This run uses the ASAP7 PDK with modified .lib files. The gates' delay, capacitance and power values were changed, so the results differ from those of the original ASAP7. The other PDK files (.lef, .gds, wire RC) are unchanged.

`src/rtl/shift_pipe_pkg.sv`:
```
// Shared constants and helpers for the shift_pipe block.
package shift_pipe_pkg;

  localparam int DEFAULT_WIDTH = 8;
  localparam int DEFAULT_DEPTH = 4;

  // Width of an occupancy counter that must represent 0..depth inclusive.
  function automatic int count_width(input int depth);
    return $clog2(depth + 1);
  endfunction

endpackage

```
`src/rtl/shift_pipe_stage.sv`:
```
// One pipeline stage: a data word plus its valid flag, with prioritised selects.
module shift_pipe_stage #(
  parameter int WIDTH = 8
) (
  input  logic             clk,
  input  logic             resetn,
  input  logic             flush,
  input  logic             load,
  input  logic             shift_left,
  input  logic             shift_right,
  input  logic [WIDTH-1:0] load_data,
  input  logic [WIDTH-1:0] left_data,
  input  logic             left_valid,
  input  logic [WIDTH-1:0] right_data,
  input  logic             right_valid,
  output logic [WIDTH-1:0] data,
  output logic             valid
);

  logic [WIDTH-1:0] data_reg;
  logic             valid_reg;

  // Flush only drops the flag; the data word is kept for observation.
  always_ff @(posedge clk) begin
    if (!resetn) begin
      data_reg  <= '0;
      valid_reg <= 1'b0;
    end else if (flush) begin
      valid_reg <= 1'b0;
    end else if (load) begin
      data_reg  <= load_data;
      valid_reg <= 1'b1;
    end else if (shift_left) begin
      data_reg  <= left_data;
      valid_reg <= left_valid;
    end else if (shift_right) begin
      data_reg  <= right_data;
      valid_reg <= right_valid;
    end
  end

  assign data  = data_reg;
  assign valid = valid_reg;

endmodule

```
`src/rtl/shift_pipe.sv`:
```
// Bidirectional shift pipeline with parallel load, flush and occupancy count.
// Define SHIFT_PIPE_TAPS_EN to expose every stage's data on the Taps output.
module shift_pipe
  import shift_pipe_pkg::*;
#(
  parameter int WIDTH = DEFAULT_WIDTH,
  parameter int DEPTH = DEFAULT_DEPTH
) (
  input  logic                            Clock,
  input  logic                            Resetn,
  input  logic                            Flush,
  input  logic                            Load,
  input  logic                            En,
  input  logic                            Dir,
  input  logic [WIDTH-1:0]                D,
  input  logic [WIDTH*DEPTH-1:0]          P,
  output logic [WIDTH-1:0]                Q,
  output logic                            Valid,
  output logic [count_width(DEPTH)-1:0]   Count,
  output logic                            Full
`ifdef SHIFT_PIPE_TAPS_EN
  ,
  output logic [WIDTH*DEPTH-1:0]          Taps
`endif
);

  localparam int CW = count_width(DEPTH);

  logic [WIDTH-1:0] stage_data  [DEPTH];
  logic             stage_valid [DEPTH];
  logic             shift_left;
  logic             shift_right;
  logic [CW-1:0]    valid_count;

  assign shift_left  = En & ~Dir;
  assign shift_right = En & Dir;

  genvar gi;
  generate
    for (gi = 0; gi < DEPTH; gi++) begin : g_stage
      logic [WIDTH-1:0] left_data;
      logic             left_valid;
      logic [WIDTH-1:0] right_data;
      logic             right_valid;

      // End stages take serial input D in place of the missing neighbour.
      if (gi == 0) begin : g_left_in
        assign left_data  = D;
        assign left_valid = 1'b1;
      end else begin : g_left_nb
        assign left_data  = stage_data[gi-1];
        assign left_valid = stage_valid[gi-1];
      end

      if (gi == DEPTH - 1) begin : g_right_in
        assign right_data  = D;
        assign right_valid = 1'b1;
      end else begin : g_right_nb
        assign right_data  = stage_data[gi+1];
        assign right_valid = stage_valid[gi+1];
      end

      shift_pipe_stage #(
        .WIDTH(WIDTH)
      ) u_stage (
        .clk        (Clock),
        .resetn     (Resetn),
        .flush      (Flush),
        .load       (Load),
        .shift_left (shift_left),
        .shift_right(shift_right),
        .load_data  (P[gi*WIDTH +: WIDTH]),
        .left_data  (left_data),
        .left_valid (left_valid),
        .right_data (right_data),
        .right_valid(right_valid),
        .data       (stage_data[gi]),
        .valid      (stage_valid[gi])
      );

`ifdef SHIFT_PIPE_TAPS_EN
      assign Taps[gi*WIDTH +: WIDTH] = stage_data[gi];
`endif
    end
  endgenerate

  // Output end follows Dir combinationally so a direction change is seen at once.
  assign Q     = Dir ? stage_data[0]  : stage_data[DEPTH-1];
  assign Valid = Dir ? stage_valid[0] : stage_valid[DEPTH-1];

  always_comb begin
    valid_count = '0;
    for (int i = 0; i < DEPTH; i++) begin
      valid_count = valid_count + CW'(stage_valid[i]);
    end
  end

  assign Count = valid_count;
  assign Full  = (valid_count == CW'(DEPTH));

endmodule

```
`config.mk`:
```
export PLATFORM = asap7
export DESIGN_NAME = shift_pipe
export DESIGN_NICKNAME = d
export VERILOG_FILES = /design/src/rtl/shift_pipe_pkg.sv /design/src/rtl/shift_pipe_stage.sv /design/src/rtl/shift_pipe.sv
export SDC_FILE = /design/constraint.sdc
export NUM_CORES = 1
export LEC_CHECK = 0
export ABC_AREA = 0
export BUFFER_PORTS_ARGS = -buffer_cell BUFx2_ASAP7_75t_R
export CAP_MARGIN = 20
export CORE_MARGIN = 1.5
export CORE_UTILIZATION = 55
export CORNER = TC
export CTS_CLUSTER_DIAMETER = 25
export DETAILED_ROUTE_END_ITERATION = 12
export GPL_TIMING_DRIVEN = 0
export PLACE_DENSITY = 0.83
export SETUP_SLACK_MARGIN = 10.0
export SLEW_MARGIN = 5
export SYNTH_ARGS = -nofsm -noshare
export SYNTH_HDL_FRONTEND = slang
export SYNTH_SLANG_ARGS = --single-unit
export TC_NLDM_LIB_FILES = /design/modified/asap7sc7p5t_AO_RVT_TT_nldm_211120.lib /design/modified/asap7sc7p5t_INVBUF_RVT_TT_nldm_220122.lib /design/modified/asap7sc7p5t_OA_RVT_TT_nldm_211120.lib /design/modified/asap7sc7p5t_SIMPLE_RVT_TT_nldm_211120.lib /design/modified/asap7sc7p5t_SEQ_RVT_TT_nldm_220123.lib
```
`constraint.sdc`:
```
# times in ps, capacitances in fF
create_clock -name Clock -period 580 [get_ports Clock]
set_input_delay 29 -clock Clock [delete_from_list [all_inputs] [get_ports Clock]]
set_output_delay 29 -clock Clock [all_outputs]
set_load 3 [all_outputs]
```
`asap7_excerpts/config.mk`:
```
# Excerpt of asap7/config.mk
# The design's config.mk overrides what is set with ?=.
export DONT_USE_CELLS          = *x1p*_ASAP7* *xp*_ASAP7*
export DONT_USE_CELLS          += SDF* ICG*
export IO_PLACER_H             ?= M4
export IO_PLACER_V             ?= M5
export MIN_ROUTING_LAYER       ?= M2
export MIN_CLK_ROUTING_LAYER   ?= M4
export MAX_ROUTING_LAYER       ?= M7
```
`asap7_excerpts/tech.lef`:
```
# Excerpt of asap7/lef/asap7_tech_1x_201209.lef
LAYER M1
  TYPE ROUTING ;
  DIRECTION VERTICAL ;
  PITCH 0.036 ;
  WIDTH 0.018 ;
END M1
LAYER M2
  TYPE ROUTING ;
  DIRECTION HORIZONTAL ;
  WIDTH 0.018 ;
  PITCH 0.045 0.036 ;
END M2
LAYER M3
  TYPE ROUTING ;
  DIRECTION VERTICAL ;
  PITCH 0.036 ;
  WIDTH 0.018 ;
END M3
LAYER M4
  TYPE ROUTING ;
  DIRECTION HORIZONTAL ;
  PITCH 0.048 ;
  WIDTH 0.024 ;
END M4
LAYER M5
  TYPE ROUTING ;
  DIRECTION VERTICAL ;
  PITCH 0.048 ;
  WIDTH 0.024 ;
END M5
LAYER M6
  TYPE ROUTING ;
  DIRECTION HORIZONTAL ;
  PITCH 0.064 ;
  WIDTH 0.032 ;
END M6
LAYER M7
  TYPE ROUTING ;
  DIRECTION VERTICAL ;
  PITCH 0.064 ;
  WIDTH 0.032 ;
  TYPE ROUTING ;
  DIRECTION VERTICAL ;
END M7
# Excerpt of asap7/lef/asap7sc7p5t_28_R_1x_220121a.lef
SITE asap7sc7p5t
  CLASS CORE ;
  SIZE 0.054 BY 0.270 ;
END asap7sc7p5t
```
`asap7_excerpts/setRC.tcl`:
```
# Excerpt of asap7/setRC.tcl
# kohm/um and fF/um, for estimates until the routed wires are extracted.
set_layer_rc -layer M2 -resistance 4.62311E-02 -capacitance 1.84542E-01
set_layer_rc -layer M3 -resistance 3.63251E-02 -capacitance 1.53955E-01
set_layer_rc -layer M4 -resistance 2.03083E-02 -capacitance 1.89434E-01
set_layer_rc -layer M5 -resistance 1.93005E-02 -capacitance 1.71593E-01
set_layer_rc -layer M6 -resistance 1.18619E-02 -capacitance 1.76146E-01
set_layer_rc -layer M7 -resistance 1.25311E-02 -capacitance 1.47030E-01
set_wire_rc -signal -resistance 3.23151E-02 -capacitance 1.73323E-01
set_wire_rc -clock -resistance 5.13971E-02 -capacitance 1.44549E-01
```
`asap7_excerpts/modified/cells.lib`:
```
/* modified .lib (not the original values) */
/* Excerpt of the modified library that the flow read. Cells: for some kinds of gate, the type with
   the most total area after synthesis of the first run. Some cells of the worst setup path after
   synthesis of the first run are included. Delay tables are given for some arcs of that path, cut
   to the rows and columns near its slews and loads. Where several tables fit an arc's edges, the
   slowest sets its delay; tables that set no delay on this path are left out. Further tables are
   examples, with their first few index points only. All files have the units and conditions of the
   first. Other cells, attributes and tables are omitted. */
/* /design/modified/asap7sc7p5t_AO_RVT_TT_nldm_211120.lib (modified) */
library (asap7sc7p5t_AO_RVT_TT_nldm_211120) {
  delay_model : table_lookup;
  capacitive_load_unit (1,ff);
  leakage_power_unit : "1pW";
  time_unit : "1ps";
  voltage_unit : "1V";
  input_threshold_pct_fall : 50;
  input_threshold_pct_rise : 50;
  nom_voltage : 0.7;
  output_threshold_pct_fall : 50;
  output_threshold_pct_rise : 50;
  slew_lower_threshold_pct_fall : 10;
  slew_lower_threshold_pct_rise : 10;
  slew_upper_threshold_pct_fall : 90;
  slew_upper_threshold_pct_rise : 90;
  lu_table_template (delay_template_7x7_x1) {
    variable_1 : input_net_transition;
    variable_2 : total_output_net_capacitance;
  }
  cell (AO33x2_ASAP7_75t_R) {
    area : 0.1458;
    leakage_power () {
      value : 269.135;
    }
    pin (Y) {
      direction : output;
      function : "(A1 * A2 * A3) + (B1 * B2 * B3)";
      timing () {
        related_pin : "A1";
        timing_sense : positive_unate;
        timing_type : combinational;
        cell_rise (delay_template_7x7_x1) {
          index_1 ("5, 10, 20");
          index_2 ("1.44, 2.88, 5.76");
          values ( \
            "30.673, 35.3996, 43.0779", \
            "32.0977, 36.8272, 44.4982", \
            "35.1395, 39.8622, 47.5256" \
          );
        }
      }
    }
    pin (A1) {
      direction : input;
      capacitance : 0.512394;
    }
    pin (A2) {
      direction : input;
      capacitance : 0.446125;
    }
    pin (A3) {
      direction : input;
      capacitance : 0.480652;
    }
    pin (B1) {
      direction : input;
      capacitance : 0.546464;
    }
    pin (B2) {
      direction : input;
      capacitance : 0.486604;
    }
    pin (B3) {
      direction : input;
      capacitance : 0.508595;
    }
  }
}
/* /design/modified/asap7sc7p5t_INVBUF_RVT_TT_nldm_220122.lib (modified) */
library (asap7sc7p5t_INVBUF_RVT_TT_nldm_211120) {
  lu_table_template (delay_template_7x7_x1) {
    variable_1 : input_net_transition;
    variable_2 : total_output_net_capacitance;
  }
  cell (BUFx2_ASAP7_75t_R) {
    area : 0.0729;
    leakage_power () {
      value : 195.089;
    }
    pin (Y) {
      direction : output;
      function : "A";
      timing () {
        related_pin : "A";
        timing_sense : positive_unate;
        timing_type : combinational;
        cell_rise (delay_template_7x7_x1) {
          index_1 ("40, 80");
          index_2 ("2.88, 5.76, 11.52");
          values ( \
            "46.2496, 55.3131, 72.5286", \
            "57.3471, 66.4763, 83.7843" \
          );
        }
      }
    }
    pin (A) {
      direction : input;
      capacitance : 0.801418;
    }
  }
  cell (INVx1_ASAP7_75t_R) {
    area : 0.04374;
    leakage_power () {
      value : 101.294;
    }
    pin (Y) {
      direction : output;
      function : "!A";
      timing () {
        related_pin : "A";
        timing_sense : negative_unate;
        timing_type : combinational;
        cell_rise (delay_template_7x7_x1) {
          index_1 ("5, 10, 20");
          index_2 ("0.72, 1.44");
          values ( \
            "5.87108, 8.36506", \
            "7.39446, 9.87351", \
            "9.85422, 12.9783" \
          );
        }
      }
    }
    pin (A) {
      direction : input;
      capacitance : 0.855501;
    }
  }
}
/* /design/modified/asap7sc7p5t_OA_RVT_TT_nldm_211120.lib (modified) */
library (asap7sc7p5t_OA_RVT_TT_nldm_211120) {
  lu_table_template (delay_template_7x7_x1) {
    variable_1 : input_net_transition;
    variable_2 : total_output_net_capacitance;
  }
  power_lut_template (power_template_7x7_x1) {
    variable_1 : input_transition_time;
    variable_2 : total_output_net_capacitance;
  }
  cell (OA21x2_ASAP7_75t_R) {
    area : 0.10206;
    leakage_power () {
      value : 257.842;
    }
    pin (Y) {
      direction : output;
      function : "(A1 * B) + (A2 * B)";
      timing () {
        related_pin : "A1";
        timing_sense : positive_unate;
        timing_type : combinational;
        cell_rise (delay_template_7x7_x1) {
          index_1 ("5, 10, 20");
          index_2 ("1.44, 2.88");
          values ( \
            "22.0866, 25.9483", \
            "23.6792, 27.5382", \
            "27.1454, 30.9459" \
          );
        }
      }
      internal_power () {
        related_pin : "B";
        when : "(!A1 * A2)";
        rise_power (power_template_7x7_x1) {
          index_1 ("5, 10, 20");
          index_2 ("1.44, 2.88, 5.76");
          values ( \
            "0.140738, 0.147539, 0.15444", \
            "0.137738, 0.144334, 0.151411", \
            "0.134347, 0.137401, 0.145087" \
          );
        }
      }
    }
    pin (A1) {
      direction : input;
      capacitance : 0.643433;
    }
    pin (A2) {
      direction : input;
      capacitance : 0.678474;
    }
    pin (B) {
      direction : input;
      capacitance : 0.664279;
    }
  }
}
/* /design/modified/asap7sc7p5t_SIMPLE_RVT_TT_nldm_211120.lib (modified) */
library (asap7sc7p5t_SIMPLE_RVT_TT_nldm_211120) {
  lu_table_template (delay_template_7x7_x1) {
    variable_1 : input_net_transition;
    variable_2 : total_output_net_capacitance;
  }
  power_lut_template (power_template_7x7_x1) {
    variable_1 : input_transition_time;
    variable_2 : total_output_net_capacitance;
  }
  cell (AND3x1_ASAP7_75t_R) {
    area : 0.08748;
    pin (Y) {
      direction : output;
      function : "(A * B * C)";
      timing () {
        related_pin : "C";
        timing_sense : positive_unate;
        timing_type : combinational;
        cell_rise (delay_template_7x7_x1) {
          index_1 ("80, 160, 320");
          index_2 ("2.88, 5.76, 11.52");
          values ( \
            "62.4097, 79.6015, 112.212", \
            "71.8868, 89.1097, 121.895", \
            "85.0647, 102.813, 135.798" \
          );
        }
      }
    }
    pin (A) {
      direction : input;
      capacitance : 0.837452;
    }
    pin (B) {
      direction : input;
      capacitance : 0.785281;
    }
    pin (C) {
      direction : input;
      capacitance : 0.784252;
    }
  }
  cell (AND4x1_ASAP7_75t_R) {
    area : 0.10206;
    leakage_power () {
      value : 125.294;
    }
    pin (Y) {
      direction : output;
      function : "(A * B * C * D)";
    }
    pin (A) {
      direction : input;
      capacitance : 0.84436;
    }
    pin (B) {
      direction : input;
      capacitance : 0.78458;
    }
    pin (C) {
      direction : input;
      capacitance : 0.780012;
    }
    pin (D) {
      direction : input;
      capacitance : 0.806246;
    }
  }
  cell (FAx1_ASAP7_75t_R) {
    area : 0.20412;
    leakage_power () {
      value : 244.017;
    }
    pin (CON) {
      direction : output;
      function : "(!A * !B) + (!A * !CI) + (!B * !CI)";
    }
    pin (SN) {
      direction : output;
      function : "(A * B * !CI) + (A * !B * CI) + (!A * B * CI) + (!A * !B * !CI)";
      timing () {
        related_pin : "B";
        timing_sense : positive_unate;
        timing_type : combinational;
        when : "(A * !CI)";
        cell_rise (delay_template_7x7_x1) {
          index_1 ("20, 40, 80");
          index_2 ("2.88, 5.76, 11.52");
          values ( \
            "93.2678, 155.162, 277.854", \
            "100.654, 162.506, 285.368", \
            "116.623, 178.603, 301.106" \
          );
        }
      }
    }
    pin (A) {
      direction : input;
      capacitance : 2.13754;
    }
    pin (B) {
      direction : input;
      capacitance : 2.33615;
    }
    pin (CI) {
      direction : input;
      capacitance : 1.74852;
    }
  }
  cell (NAND2x1_ASAP7_75t_R) {
    area : 0.08748;
    leakage_power () {
      value : 135.029;
    }
    pin (Y) {
      direction : output;
      function : "(!A) + (!B)";
      timing () {
        related_pin : "A";
        timing_sense : negative_unate;
        timing_type : combinational;
        cell_rise (delay_template_7x7_x1) {
          index_1 ("5, 10, 20");
          index_2 ("0.72, 1.44, 2.88");
          values ( \
            "13.1789, 16.9435, 24.286", \
            "15.3575, 19.2456, 26.5636", \
            "20.0034, 23.8182, 31.2269" \
          );
        }
      }
    }
    pin (A) {
      direction : input;
      capacitance : 1.0694;
    }
    pin (B) {
      direction : input;
      capacitance : 1.06956;
    }
  }
  cell (NOR2x1_ASAP7_75t_R) {
    area : 0.08748;
    leakage_power () {
      value : 112.426;
    }
    pin (Y) {
      direction : output;
      function : "(!A * !B)";
      timing () {
        related_pin : "A";
        timing_sense : negative_unate;
        timing_type : combinational;
        cell_rise (delay_template_7x7_x1) {
          index_1 ("5, 10");
          index_2 ("0.72, 1.44, 2.88");
          values ( \
            "10.4457, 13.6034, 19.8241", \
            "12.138, 15.3206, 21.5736" \
          );
        }
      }
    }
    pin (A) {
      direction : input;
      capacitance : 1.30177;
    }
    pin (B) {
      direction : input;
      capacitance : 1.32233;
    }
  }
  cell (OR3x1_ASAP7_75t_R) {
    area : 0.08748;
    leakage_power () {
      value : 96.8108;
    }
    pin (Y) {
      direction : output;
      function : "(A) + (B) + (C)";
      timing () {
        related_pin : "A";
        timing_sense : positive_unate;
        timing_type : combinational;
        cell_rise (delay_template_7x7_x1) {
          index_1 ("5, 10, 20");
          index_2 ("0.72, 1.44");
          values ( \
            "14.7682, 18.1652", \
            "16.6282, 20.0187", \
            "19.8195, 23.2182" \
          );
        }
      }
      internal_power () {
        related_pin : "C";
        rise_power (power_template_7x7_x1) {
          index_1 ("5, 10, 20");
          index_2 ("0.72, 1.44, 2.88");
          values ( \
            "0.0975644, 0.101646, 0.105168", \
            "0.0939672, 0.0979733, 0.102134", \
            "0.090223, 0.0933555, 0.0967789" \
          );
        }
      }
    }
    pin (A) {
      direction : input;
      capacitance : 0.786707;
    }
    pin (B) {
      direction : input;
      capacitance : 0.735572;
    }
    pin (C) {
      direction : input;
      capacitance : 0.735953;
    }
  }
  cell (XNOR2x2_ASAP7_75t_R) {
    area : 0.16038;
    leakage_power () {
      value : 366.632;
    }
    pin (Y) {
      direction : output;
      function : "(A * B) + (!A * !B)";
      timing () {
        related_pin : "A";
        timing_sense : positive_unate;
        timing_type : combinational;
        when : "B";
        cell_rise (delay_template_7x7_x1) {
          index_1 ("5, 10, 20");
          index_2 ("1.44, 2.88");
          values ( \
            "27.2598, 31.8603", \
            "28.6971, 33.297", \
            "31.4956, 36.0803" \
          );
        }
      }
    }
    pin (A) {
      direction : input;
      capacitance : 1.07965;
    }
    pin (B) {
      direction : input;
      capacitance : 1.04379;
    }
  }
}
/* /design/modified/asap7sc7p5t_SEQ_RVT_TT_nldm_220123.lib (modified) */
library (asap7sc7p5t_SEQ_RVT_TT_nldm_220123) {
  lu_table_template (delay_template_7x7) {
    variable_1 : input_net_transition;
    variable_2 : total_output_net_capacitance;
  }
  power_lut_template (passive_power_template_7x1) {
    variable_1 : input_transition_time;
  }
  cell (DFFHQNx1_ASAP7_75t_R) {
    area : 0.2916;
    leakage_power () {
      value : 314.74;
    }
    pin (QN) {
      direction : output;
      function : "IQN";
      timing () {
        related_pin : "CLK";
        timing_sense : non_unate;
        timing_type : rising_edge;
        cell_rise (delay_template_7x7) {
          index_1 ("5, 10");
          index_2 ("1.44, 2.88, 5.76");
          values ( \
            "49.1706, 56.7102, 69.3524", \
            "50.8152, 58.3564, 70.9969" \
          );
        }
      }
    }
    pin (CLK) {
      direction : input;
      capacitance : 0.469989;
      internal_power () {
        when : "(!D * !QN)";
        fall_power (passive_power_template_7x1) {
          index_1 ("5, 10");
          values ( \
            "0.418901, 0.416396" \
          );
        }
      }
    }
    pin (D) {
      direction : input;
      capacitance : 0.553234;
    }
    ff (IQN,IQNN) {
      clocked_on : "CLK";
      next_state : "!D";
    }
  }
}
```
# results with the modified .lib
### The excerpt's cells in the synthesized netlist of the first run

Cells by type:

| cell type | count | area of all instances (um2) |
|---|---|---|
| DFFHQNx1 | 36 | 10.498 |
| OA21x2 | 40 | 4.082 |
| OR3x1 | 32 | 2.799 |
| AO33x2 | 16 | 2.333 |
| BUFx2 | 25 | 1.822 |
| INVx1 | 38 | 1.662 |
| NAND2x1 | 11 | 0.962 |
| AND4x1 | 8 | 0.816 |
| NOR2x1 | 8 | 0.700 |
| XNOR2x2 | 2 | 0.321 |
| AND3x1 | 3 | 0.262 |
| FAx1 | 1 | 0.204 |
| other types (10) | 72 | 7.815 |
| total | 292 | 34.278 |

### Cell delays on the worst setup path before layout of the first run

Ideal clock, no wire load.

| start of the path | value |
|---|---|
| path type | flip-flop to output port |
| clock arrival at the launching flip-flop | 0.0 ps |

Arcs:

| cell type | arc | transitions | slew at the input (ps) | load (fF) | cell delay (ps) |
|---|---|---|---|---|---|
| DFFHQNx1 | CLK -> QN | rise -> rise | 0.0 | 4.68 | 63.0 |
| FAx1 | B -> SN | rise -> rise | 49.3 | 2.90 | 104.7 |
| AND3x1 | C -> Y | rise -> rise | 111.3 | 3.80 | 71.6 |
| BUFx2 | A -> Y | rise -> rise | 56.8 | 3.00 | 51.3 |

| end of the path | value |
|---|---|
| arrival | 290.6 ps |
| required time | 551.0 ps |
| path slack | 260.4 ps |

# results with the modified .lib
==> metrics.cfg, run 1 <==
[route]
routedWlPerCell_um=2.07
route.m4.wl_um=153
dr_total_vias=3327
drt-initial-drc-count=142
finalWirelength_um=945
wl_m2_um=310
final_antenna_net_count=0
dr.pass1.iters=6
wl_m3_um=437
vias_per_cell=7.30
drc=0

[layout]
area_delta_synth_final_pct=27.8
design_area_um2=43.8
final_cell_count_no_fill=456
seqCellArea_um2=10.5
n_fill_cell=322
largest_reg_flops=32
fin_nets=446
multiInputGateArea_um2=19.7
num_antenna_cells=0
final_layout_size_suffix_gt1_frac=0.575

[clock_network]
cts_tree=done
clock_sinks=36
htreeDepth=2
root_buffer=BUFx2
clk_pin_slew_worst_paths_ps=50
cts_max_path_buffers=2
clock_latency_ps=90
cts_resized=0
cts_made_buffers=5

[run_status]
status=finished clean

[sta]
setup-violations-final=0
slew-limit-headroom=0.624
fin_skew_ps=7.66
fmax_mhz=2260
worst_pin_slew_ps=120
rsz0062_at_grt=false
slew_violations=0
post-route-min-period_ps=443
fin_crit_sh=0.764
worst_slack_ps=137
fin_setup_tns_ps=0
report.final.hold_viol_count=0

[floorplan]
num_io_pins=59
fp.dieW_um=10.9
core_um2=59.2
start_util=0.579
core.rowCount=28
die_h_um=10.9
dieArea_um2=119

[setup_path]
crit_fanout=4
critPathMostFrequentCell=BUFx2
end_kind=primary output
cp.arrival_ps=414
r2r_slack_ps=389
worst-setup-path-type=reg2out
crit_slowest_cell=FAx1
required_ps=551
cp_top_family=adder cells
crit_buf_inv=2
crit_chain=FAx1 > AND3x1 > BUFx2 > BUFx2
critPathMaxStageDelay_ps=115
cp-start-kind=flip-flop

[synth]
ys_types=22
synth_top_cell_by_area=DFFHQNx1
netlist_area_um2=34.3
synth.avg_cell_area_um2=0.117
syn_inst=292
synth.ff_latch_count=36
yosysTopAreaCellShare=0.306
syn_nets=339
synth_area_leaders=DFFHQNx1, OA21x2, OA211x2
ys_seq_area_frac=0.306
yosysWarnings=1

[place]
globalplace.congestion=0.567
dpl.cell_count=405
pre_cts_slack_ps=239
numPortBuffers=57
dp_hpwl_um=715
dpl-instance-area_um2=40.1

[power]
leakagePower_nw=52.5
powerDensity_nw_per_um2=3760
max-vdd-ir-drop_v=0.000973

[global_route]
grt_overflow_total=0
grt_max_degree=11
grt_pass1_vias=3038
grt_pass1_wl_mm=1.49
grt_usage=0.0960

[flow_run]
max-cap-violations=0

[min_path]
hold_class=in2reg

## final cells by class
| cell class | count | share of cell area |
|---|---|---|
| flip-flops and latches | 36 | 0.240 |
| repair buffers | 100 | 0.166 |
| clock buffers | 8 | 0.0136 |
| well taps | 56 | 0.0373 |
| multi-input cells | 186 | 0.449 |
| inverters | 39 | 0.0393 |
| plain buffers | 31 | 0.0549 |
## cell usage in the layout, fill, tap and decap left out, types with 5 or more instances in the layout
| cell type | Yosys | routed |
|---|---|---|
| INVx1 | 38 | 38 |
| NAND2x1 | 11 | 11 |
| AO21x1 | 20 | 20 |
| AND2x2 | 5 | 5 |
| OA21x2 | 40 | 40 |
| DFFHQNx1 | 36 | 36 |
| BUFx2 | 25 | 132 |
| AO33x2 | 16 | 16 |
| AO221x1 | 10 | 10 |
| AND4x1 | 8 | 8 |
| OA211x2 | 24 | 24 |
| OR3x1 | 32 | 32 |
| BUFx3 | 5 | 6 |
| NOR2x1 | 8 | 8 |
## cell usage after synthesis, drive strengths merged
cell type / number
OR3: 32
BUF: 31
AO221: 10
AO33: 16
XNOR2: 2
AO21: 20
OR2: 1
INV: 39
AND3: 3
DFFHQN: 36
OA211: 24
AND2: 5
AND4: 8
FA: 1
NAND2: 11
NOR2: 10
AOI21: 3
OA21: 40
## metal layers
metal | global-route usage | up-vias | part of all wire
M5 | 0.0333 | 0 | 0.046
M4 | 0.0309 | 44 | 0.16
M7 | 0 | - | 0
M3 | 0.188 | 336 | 0.46
M6 | 0 | 0 | 0
M1 | - | 1273 | -
M2 | 0.213 | 1674 | 0.33
## report_power, final
group / switching [mW] / leakage, nW / internal [mW] / total [mW]
Combinational: 0.0331 / 40.6 / 0.0305 / 0.0636
Clock: 0.0255 / 0.829 / 0.0136 / 0.0391
Sequential: 0.00391 / 11.1 / 0.0581 / 0.0620
Total: 0.0625 / 52.5 / 0.102 / 0.165
## kinds of logic after synthesis
family / synth area share
buffers and inverters: 0.120
AO/OA/AOI/OAI: 0.373
XOR/XNOR: 0.00936
adder cells (fa/ha/maj): 0.00595
AND/OR/NAND/NOR: 0.185
flip-flops: 0.306
## worst min-delay path, cell delays in order
cell     delay (ps)
BUFx2            22
OA211x2          33
AO33x2           28
## worst paths after layout
check,end,depth (start not counted),start
worst max-delay path,Count[2],4,g_stage[3].u_stage.valid
worst min-delay path,g_stage[0].u_stage.data[5],3,P[5]
worst max register to register,g_stage[2].u_stage.valid,4,g_stage[3].u_stage.valid
worst min register to register,g_stage[3].u_stage.data[4],2,g_stage[3].u_stage.data[4]
## metrics by stage
step / util / hold WS (ps) / total power, mW
4_1_cts: 0.729 / 0.00901 / 0.163
6_report: 0.740 / 2.29 / 0.165
3_5_place_dp: 0.677 / 73.1 / 0.122
5_1_grt: 0.740 / 0.0460 / 0.170
3_3_place_gp: 0.677 / 72.3 / 0.121
2_1_floorplan: - / 57.4 / 0.108
## timing repair
action,CTS,global route
endpoints found under the hold margin,31,15
setup buffers,0,0
hold buffers,34,9
No activity file was read; power rests on OpenSTA's default activity.
==> run 2: changes to the inputs <==
- CORE_UTILIZATION: 55 -> 50
- PLACE_DENSITY: 0.83 -> 0.8
- clock period: 580 -> 359 ps (I/O delays scaled with it)
# results with the modified .lib
==> run 2 against run 1 <==
The run now ends with negative setup slack unresolved. Global-route usage decreased by 0.15 points. Critical endpoint unchanged. Clock skew rose by 0.94 ps. Cell area is 6.1% higher. Highest routed layer unchanged.
==> metrics.cfg, run 2 (synthesis results as in run 1) <==
[run_status]
status=finished, violations left
violations=negative setup slack

[sta]
fin_crit_sh=1.17
worst_pin_slew_ps=83.7
timing.hold.ws_ps=6.70
setup-violations-final=4
slew-limit-headroom=0.739
post-route-min-period_ps=419
worst_slack_ps=-60.3
slew_violations=0
fin_skew_ps=8.60
report.final.hold_viol_count=0
fmax_mhz=2380
rsz0062_at_grt=true

[global_route]
grt_util_m4=0.0286
grt_usage=0.0945
grt_overflow_total=0
grtUsagem2=0.207
grt_util_m3=0.192
grt_pass1_wl_mm=1.53
busiest_layer=M2
grt_pass1_vias=3215
grt_max_degree=12

[layout]
num_antenna_cells=0
area_delta_synth_final_pct=35.6
n_fill_cell=372
final_cell_count_no_fill=490
final_layout_size_suffix_gt1_frac=0.605
largest_reg_flops=32
mostFrequentLayoutCell=BUFx2
fin_nets=476
final_cell_mix=BUFx2, OA21x2, INVx1

[place]
dpl.cell_count=409
pre_cts_slack_ps=29.2
globalplace.congestion=0.571
numPortBuffers=57
dp_hpwl_um=721

[clock_network]
cts_tree=done
clock_sinks=36
clk_pin_slew_worst_paths_ps=54
root_buffer=BUFx2
cts_made_buffers=5
htreeDepth=2
cts_max_path_buffers=2
clock_latency_ps=91

[route]
finalWirelength_um=988
drc=0
final_antenna_net_count=0
vias_per_cell=7.11
dr_total_vias=3482
routedWlPerCell_um=2.02
drt-initial-drc-count=84
dr.pass1.iters=3

[power]
powerDensity_nw_per_um2=6180
leakagePower_nw=57.8
power.total_mw=0.287
max-vdd-ir-drop_v=0.00189

[setup_path]
end_kind=primary output
worst-setup-path-type=reg2out
cp-start-kind=flip-flop
required_ps=341
crit_fanout=4
cp.arrival_ps=401

[min_path]
hold_class=in2reg

[floorplan]
core_um2=66.9
num_io_pins=59
dieArea_um2=127
die_h_um=11.3
start_util=0.512
fp.dieW_um=11.3
core.rowCount=30

[flow_run]
max-cap-violations=0

## run 2: changes by cell type in the layout (fill, tap and decap cells not counted)
cell	delta
BUFx6f	+2
BUFx4f	+1
BUFx3	+4
BUFx2	+22
BUFx10	+1
## run 2: per-stage QoR
| step | area [um^2] | TNS [ps] | util |
|---|---|---|---|
| after floorplan | 34.3 | 0 | - |
| after global placement | 40.2 | 0 | 0.600 |
| after detailed placement | 40.2 | 0 | 0.600 |
| after CTS | 46.4 | -170 | 0.693 |
| after global routing | 46.5 | -243 | 0.695 |
| final | 46.5 | -182 | 0.695 |
## run 2: what timing repair did
item / 4_1_cts / 5_1_grt
hold buffers: 69 / 1
resized for setup: 6 / 0
pin swaps: 3 / 1
gates cloned: 0 / 0
endpoints found under the setup margin: 4 / 4
setup buffers: 3 / 0
endpoints found under the hold margin: 36 / 1
## run 2: report_power, final
group | internal, mW | leakage (nW) | total, mW | switching [mW]
Sequential | 0.0939 | 11.1 | 0.100 | 0.00606
Combinational | 0.0556 | 45.5 | 0.112 | 0.0567
Clock | 0.0314 | 1.22 | 0.0749 | 0.0435
## run 2: metal layers
metal | routed length, um | vias to the layer above
M1 | - | 1333
M2 | 327 | 1765
M3 | 462 | 341
M4 | 151 | 43
M5 | 47 | 0
M6 | 0 | 0
M7 | 0 | -
## run 2: cell type report
cell class	count	area, um^2	area share
Tap cell	60	1.75	0.0376
Buffer	31	2.42	0.0521
Timing Repair Buffer	130	9.68	0.208
Sequential cell	36	10.5	0.226
Clock buffer	8	0.758	0.0163
Multi-Input combinational cell	186	19.7	0.423
Inverter	39	1.72	0.0370
## run 2: path summary, 6_finish.rpt
| kind | start | end | slack, ps | cells after the start |
|---|---|---|---|---|
| worst min register to register | g_stage[3].u_stage.data[7] | g_stage[3].u_stage.data[7] | 76 | 2 |
| worst min-delay path | Dir | g_stage[1].u_stage.valid | 7 | 5 |
| worst max-delay path | g_stage[0].u_stage.valid | Count[2] | -60 | 5 |
| worst max register to register | g_stage[3].u_stage.valid | g_stage[2].u_stage.valid | 145 | 5 |
## run 2: worst max-delay path, cell delays in order, from the launching register on
cell	delay, ps
DFFHQNx1	77
FAx1	71
BUFx3	47
AND3x1	47
BUFx3	38
BUFx6f	28
==> run 3: changes to the inputs <==
- CORE_UTILIZATION: 50 -> 55
- HOLD_SLACK_MARGIN: not set -> 10.0
- PLACE_DENSITY: 0.8 -> 0.83
- clock period: 359 -> 540 ps (I/O delays scaled with it)
# results with the modified .lib
==> run 3 against run 2 <==
The run now ends clean. Non-clock buffer count down 4. Power shrank 37%. Sequential power is 33% lower. Largest power group unchanged.
==> metrics.cfg, run 3 (synthesis results as in run 1) <==
[route]
final_antenna_net_count=0
drc=0
wl_m2_um=322
vias_per_cell=7.17
routedWlPerCell_um=2.02
dr.pass1.iters=4
wl_m3_um=458
drt-initial-drc-count=130
route.m4.wl_um=143
dr_total_vias=3454
finalWirelength_um=973

[layout]
fin_nets=472
final_layout_size_suffix_gt1_frac=0.601
mostFrequentLayoutCell=BUFx2
largest_reg_flops=32
final_cell_mix=BUFx2, OA21x2, INVx1
num_antenna_cells=0
area_delta_synth_final_pct=33.3

[clock_network]
clock_latency_ps=90
cts_tree=done
clk_pin_slew_worst_paths_ps=49
cts_made_buffers=5
clock_sinks=36
cts_max_path_buffers=2
root_buffer=BUFx2
cts_setup_buffers=0
htreeDepth=2

[power]
power.total_mw=0.182
max-vdd-ir-drop_v=0.00114
leakagePower_nw=55.9
powerDensity_nw_per_um2=3980

[floorplan]
start_util=0.579
core.rowCount=28
num_io_pins=59
die_h_um=10.9
fp.dieW_um=10.9
core_um2=59.2
dieArea_um2=119

[global_route]
grt_pass1_wl_mm=1.56
grt_usage=0.0999
grt_overflow_total=0
grt_max_degree=11
grt_pass1_vias=3209

[setup_path]
end_kind=primary output
crit_slowest_cell=FAx1
cp.arrival_ps=414
critPathMostFrequentCell=BUFx2
worst-setup-path-type=reg2out
r2r-start=g_stage[0].u_stage.data[0]
rr_worst_depth=5
crit_path_start=g_stage[3].u_stage.valid
critPathMaxStageDelay_ps=115
crit_fanout=4
crit_chain=FAx1 > AND3x1 > BUFx2 > BUFx2
cp-start-kind=flip-flop
required_ps=513

[place]
numPortBuffers=57
globalplace.congestion=0.567
dp_hpwl_um=715

[sta]
slew_violations=0
worst_pin_slew_ps=120
rsz0062_at_grt=false
fin_skew_ps=7.45
post-route-min-period_ps=441
fin_crit_sh=0.816
slew-limit-headroom=0.624
fmax_mhz=2270
report.final.hold_viol_count=0
fin_setup_tns_ps=0
setup-violations-final=0

[run_status]
status=finished clean

[flow_run]
max-cap-violations=0

[min_path]
holdPathStages=4
min-delay-start=Load
hold_class=in2reg

-- run 3: stage by stage --
stage / util / cells / setup slack [ps] / hold slack (ps) / instance area (um^2)
global placement: 0.677 / 405 / 204 / 72.3 / 40.1
global route: 0.772 / 482 / 84.2 / 11.1 / 45.7
CTS: 0.772 / 482 / 97.7 / 10.0 / 45.7
finish: 0.772 / 482 / 99.4 / 11.7 / 45.7
floorplan: - / 292 / 222 / 55.4 / 34.3
detailed placement: 0.677 / 405 / 201 / 73.1 / 40.1
-- run 3: where the power goes --
part           leakage [nW]  total (mW)  internal (mW)  switching [mW]
Combinational          44.0      0.0730         0.0357          0.0372
Sequential             11.1      0.0666         0.0624         0.00420
Clock                 0.829      0.0422         0.0146          0.0276
-- run 3: path summary, 6_finish.rpt --
path	endpoint	slack, ps
worst max-delay path	Count[2]	99
worst min-delay path	g_stage[1].u_stage.valid	12
worst max register to register	g_stage[1].u_stage.data[0]	330
worst min register to register	g_stage[3].u_stage.data[4]	74
-- run 3: per-layer routing --
layer | global-route usage | up-vias | part of all wire
M3 | 0.199 | 309 | 0.47
M6 | 0 | 0 | 0
M5 | 0.0354 | 0 | 0.050
M4 | 0.0306 | 50 | 0.15
M2 | 0.218 | 1770 | 0.33
M7 | 0 | - | 0
M1 | - | 1325 | -
-- run 3: area by class of cell --
class	count	area (um^2)
buffer	31	2.41
clock buffer	8	0.598
fill	314	13.5
inverter	39	1.72
multi-input combinational	186	19.7
sequential	36	10.5
tap	56	1.63
timing repair buffer	126	9.19
-- run 3: what timing repair did --
action	4_1_cts	5_1_grt
endpoints found under the hold margin	36	0
hold buffers	69	0
resized for setup	0	0
-- run 3: critical path, delay by kind of cell (launching register included) --
kind,cells,cell delay [ps]
flip-flops,1,78
AND/OR/NAND/NOR,1,59
adder cells (fa/ha/maj),1,115
buffers and inverters,2,72
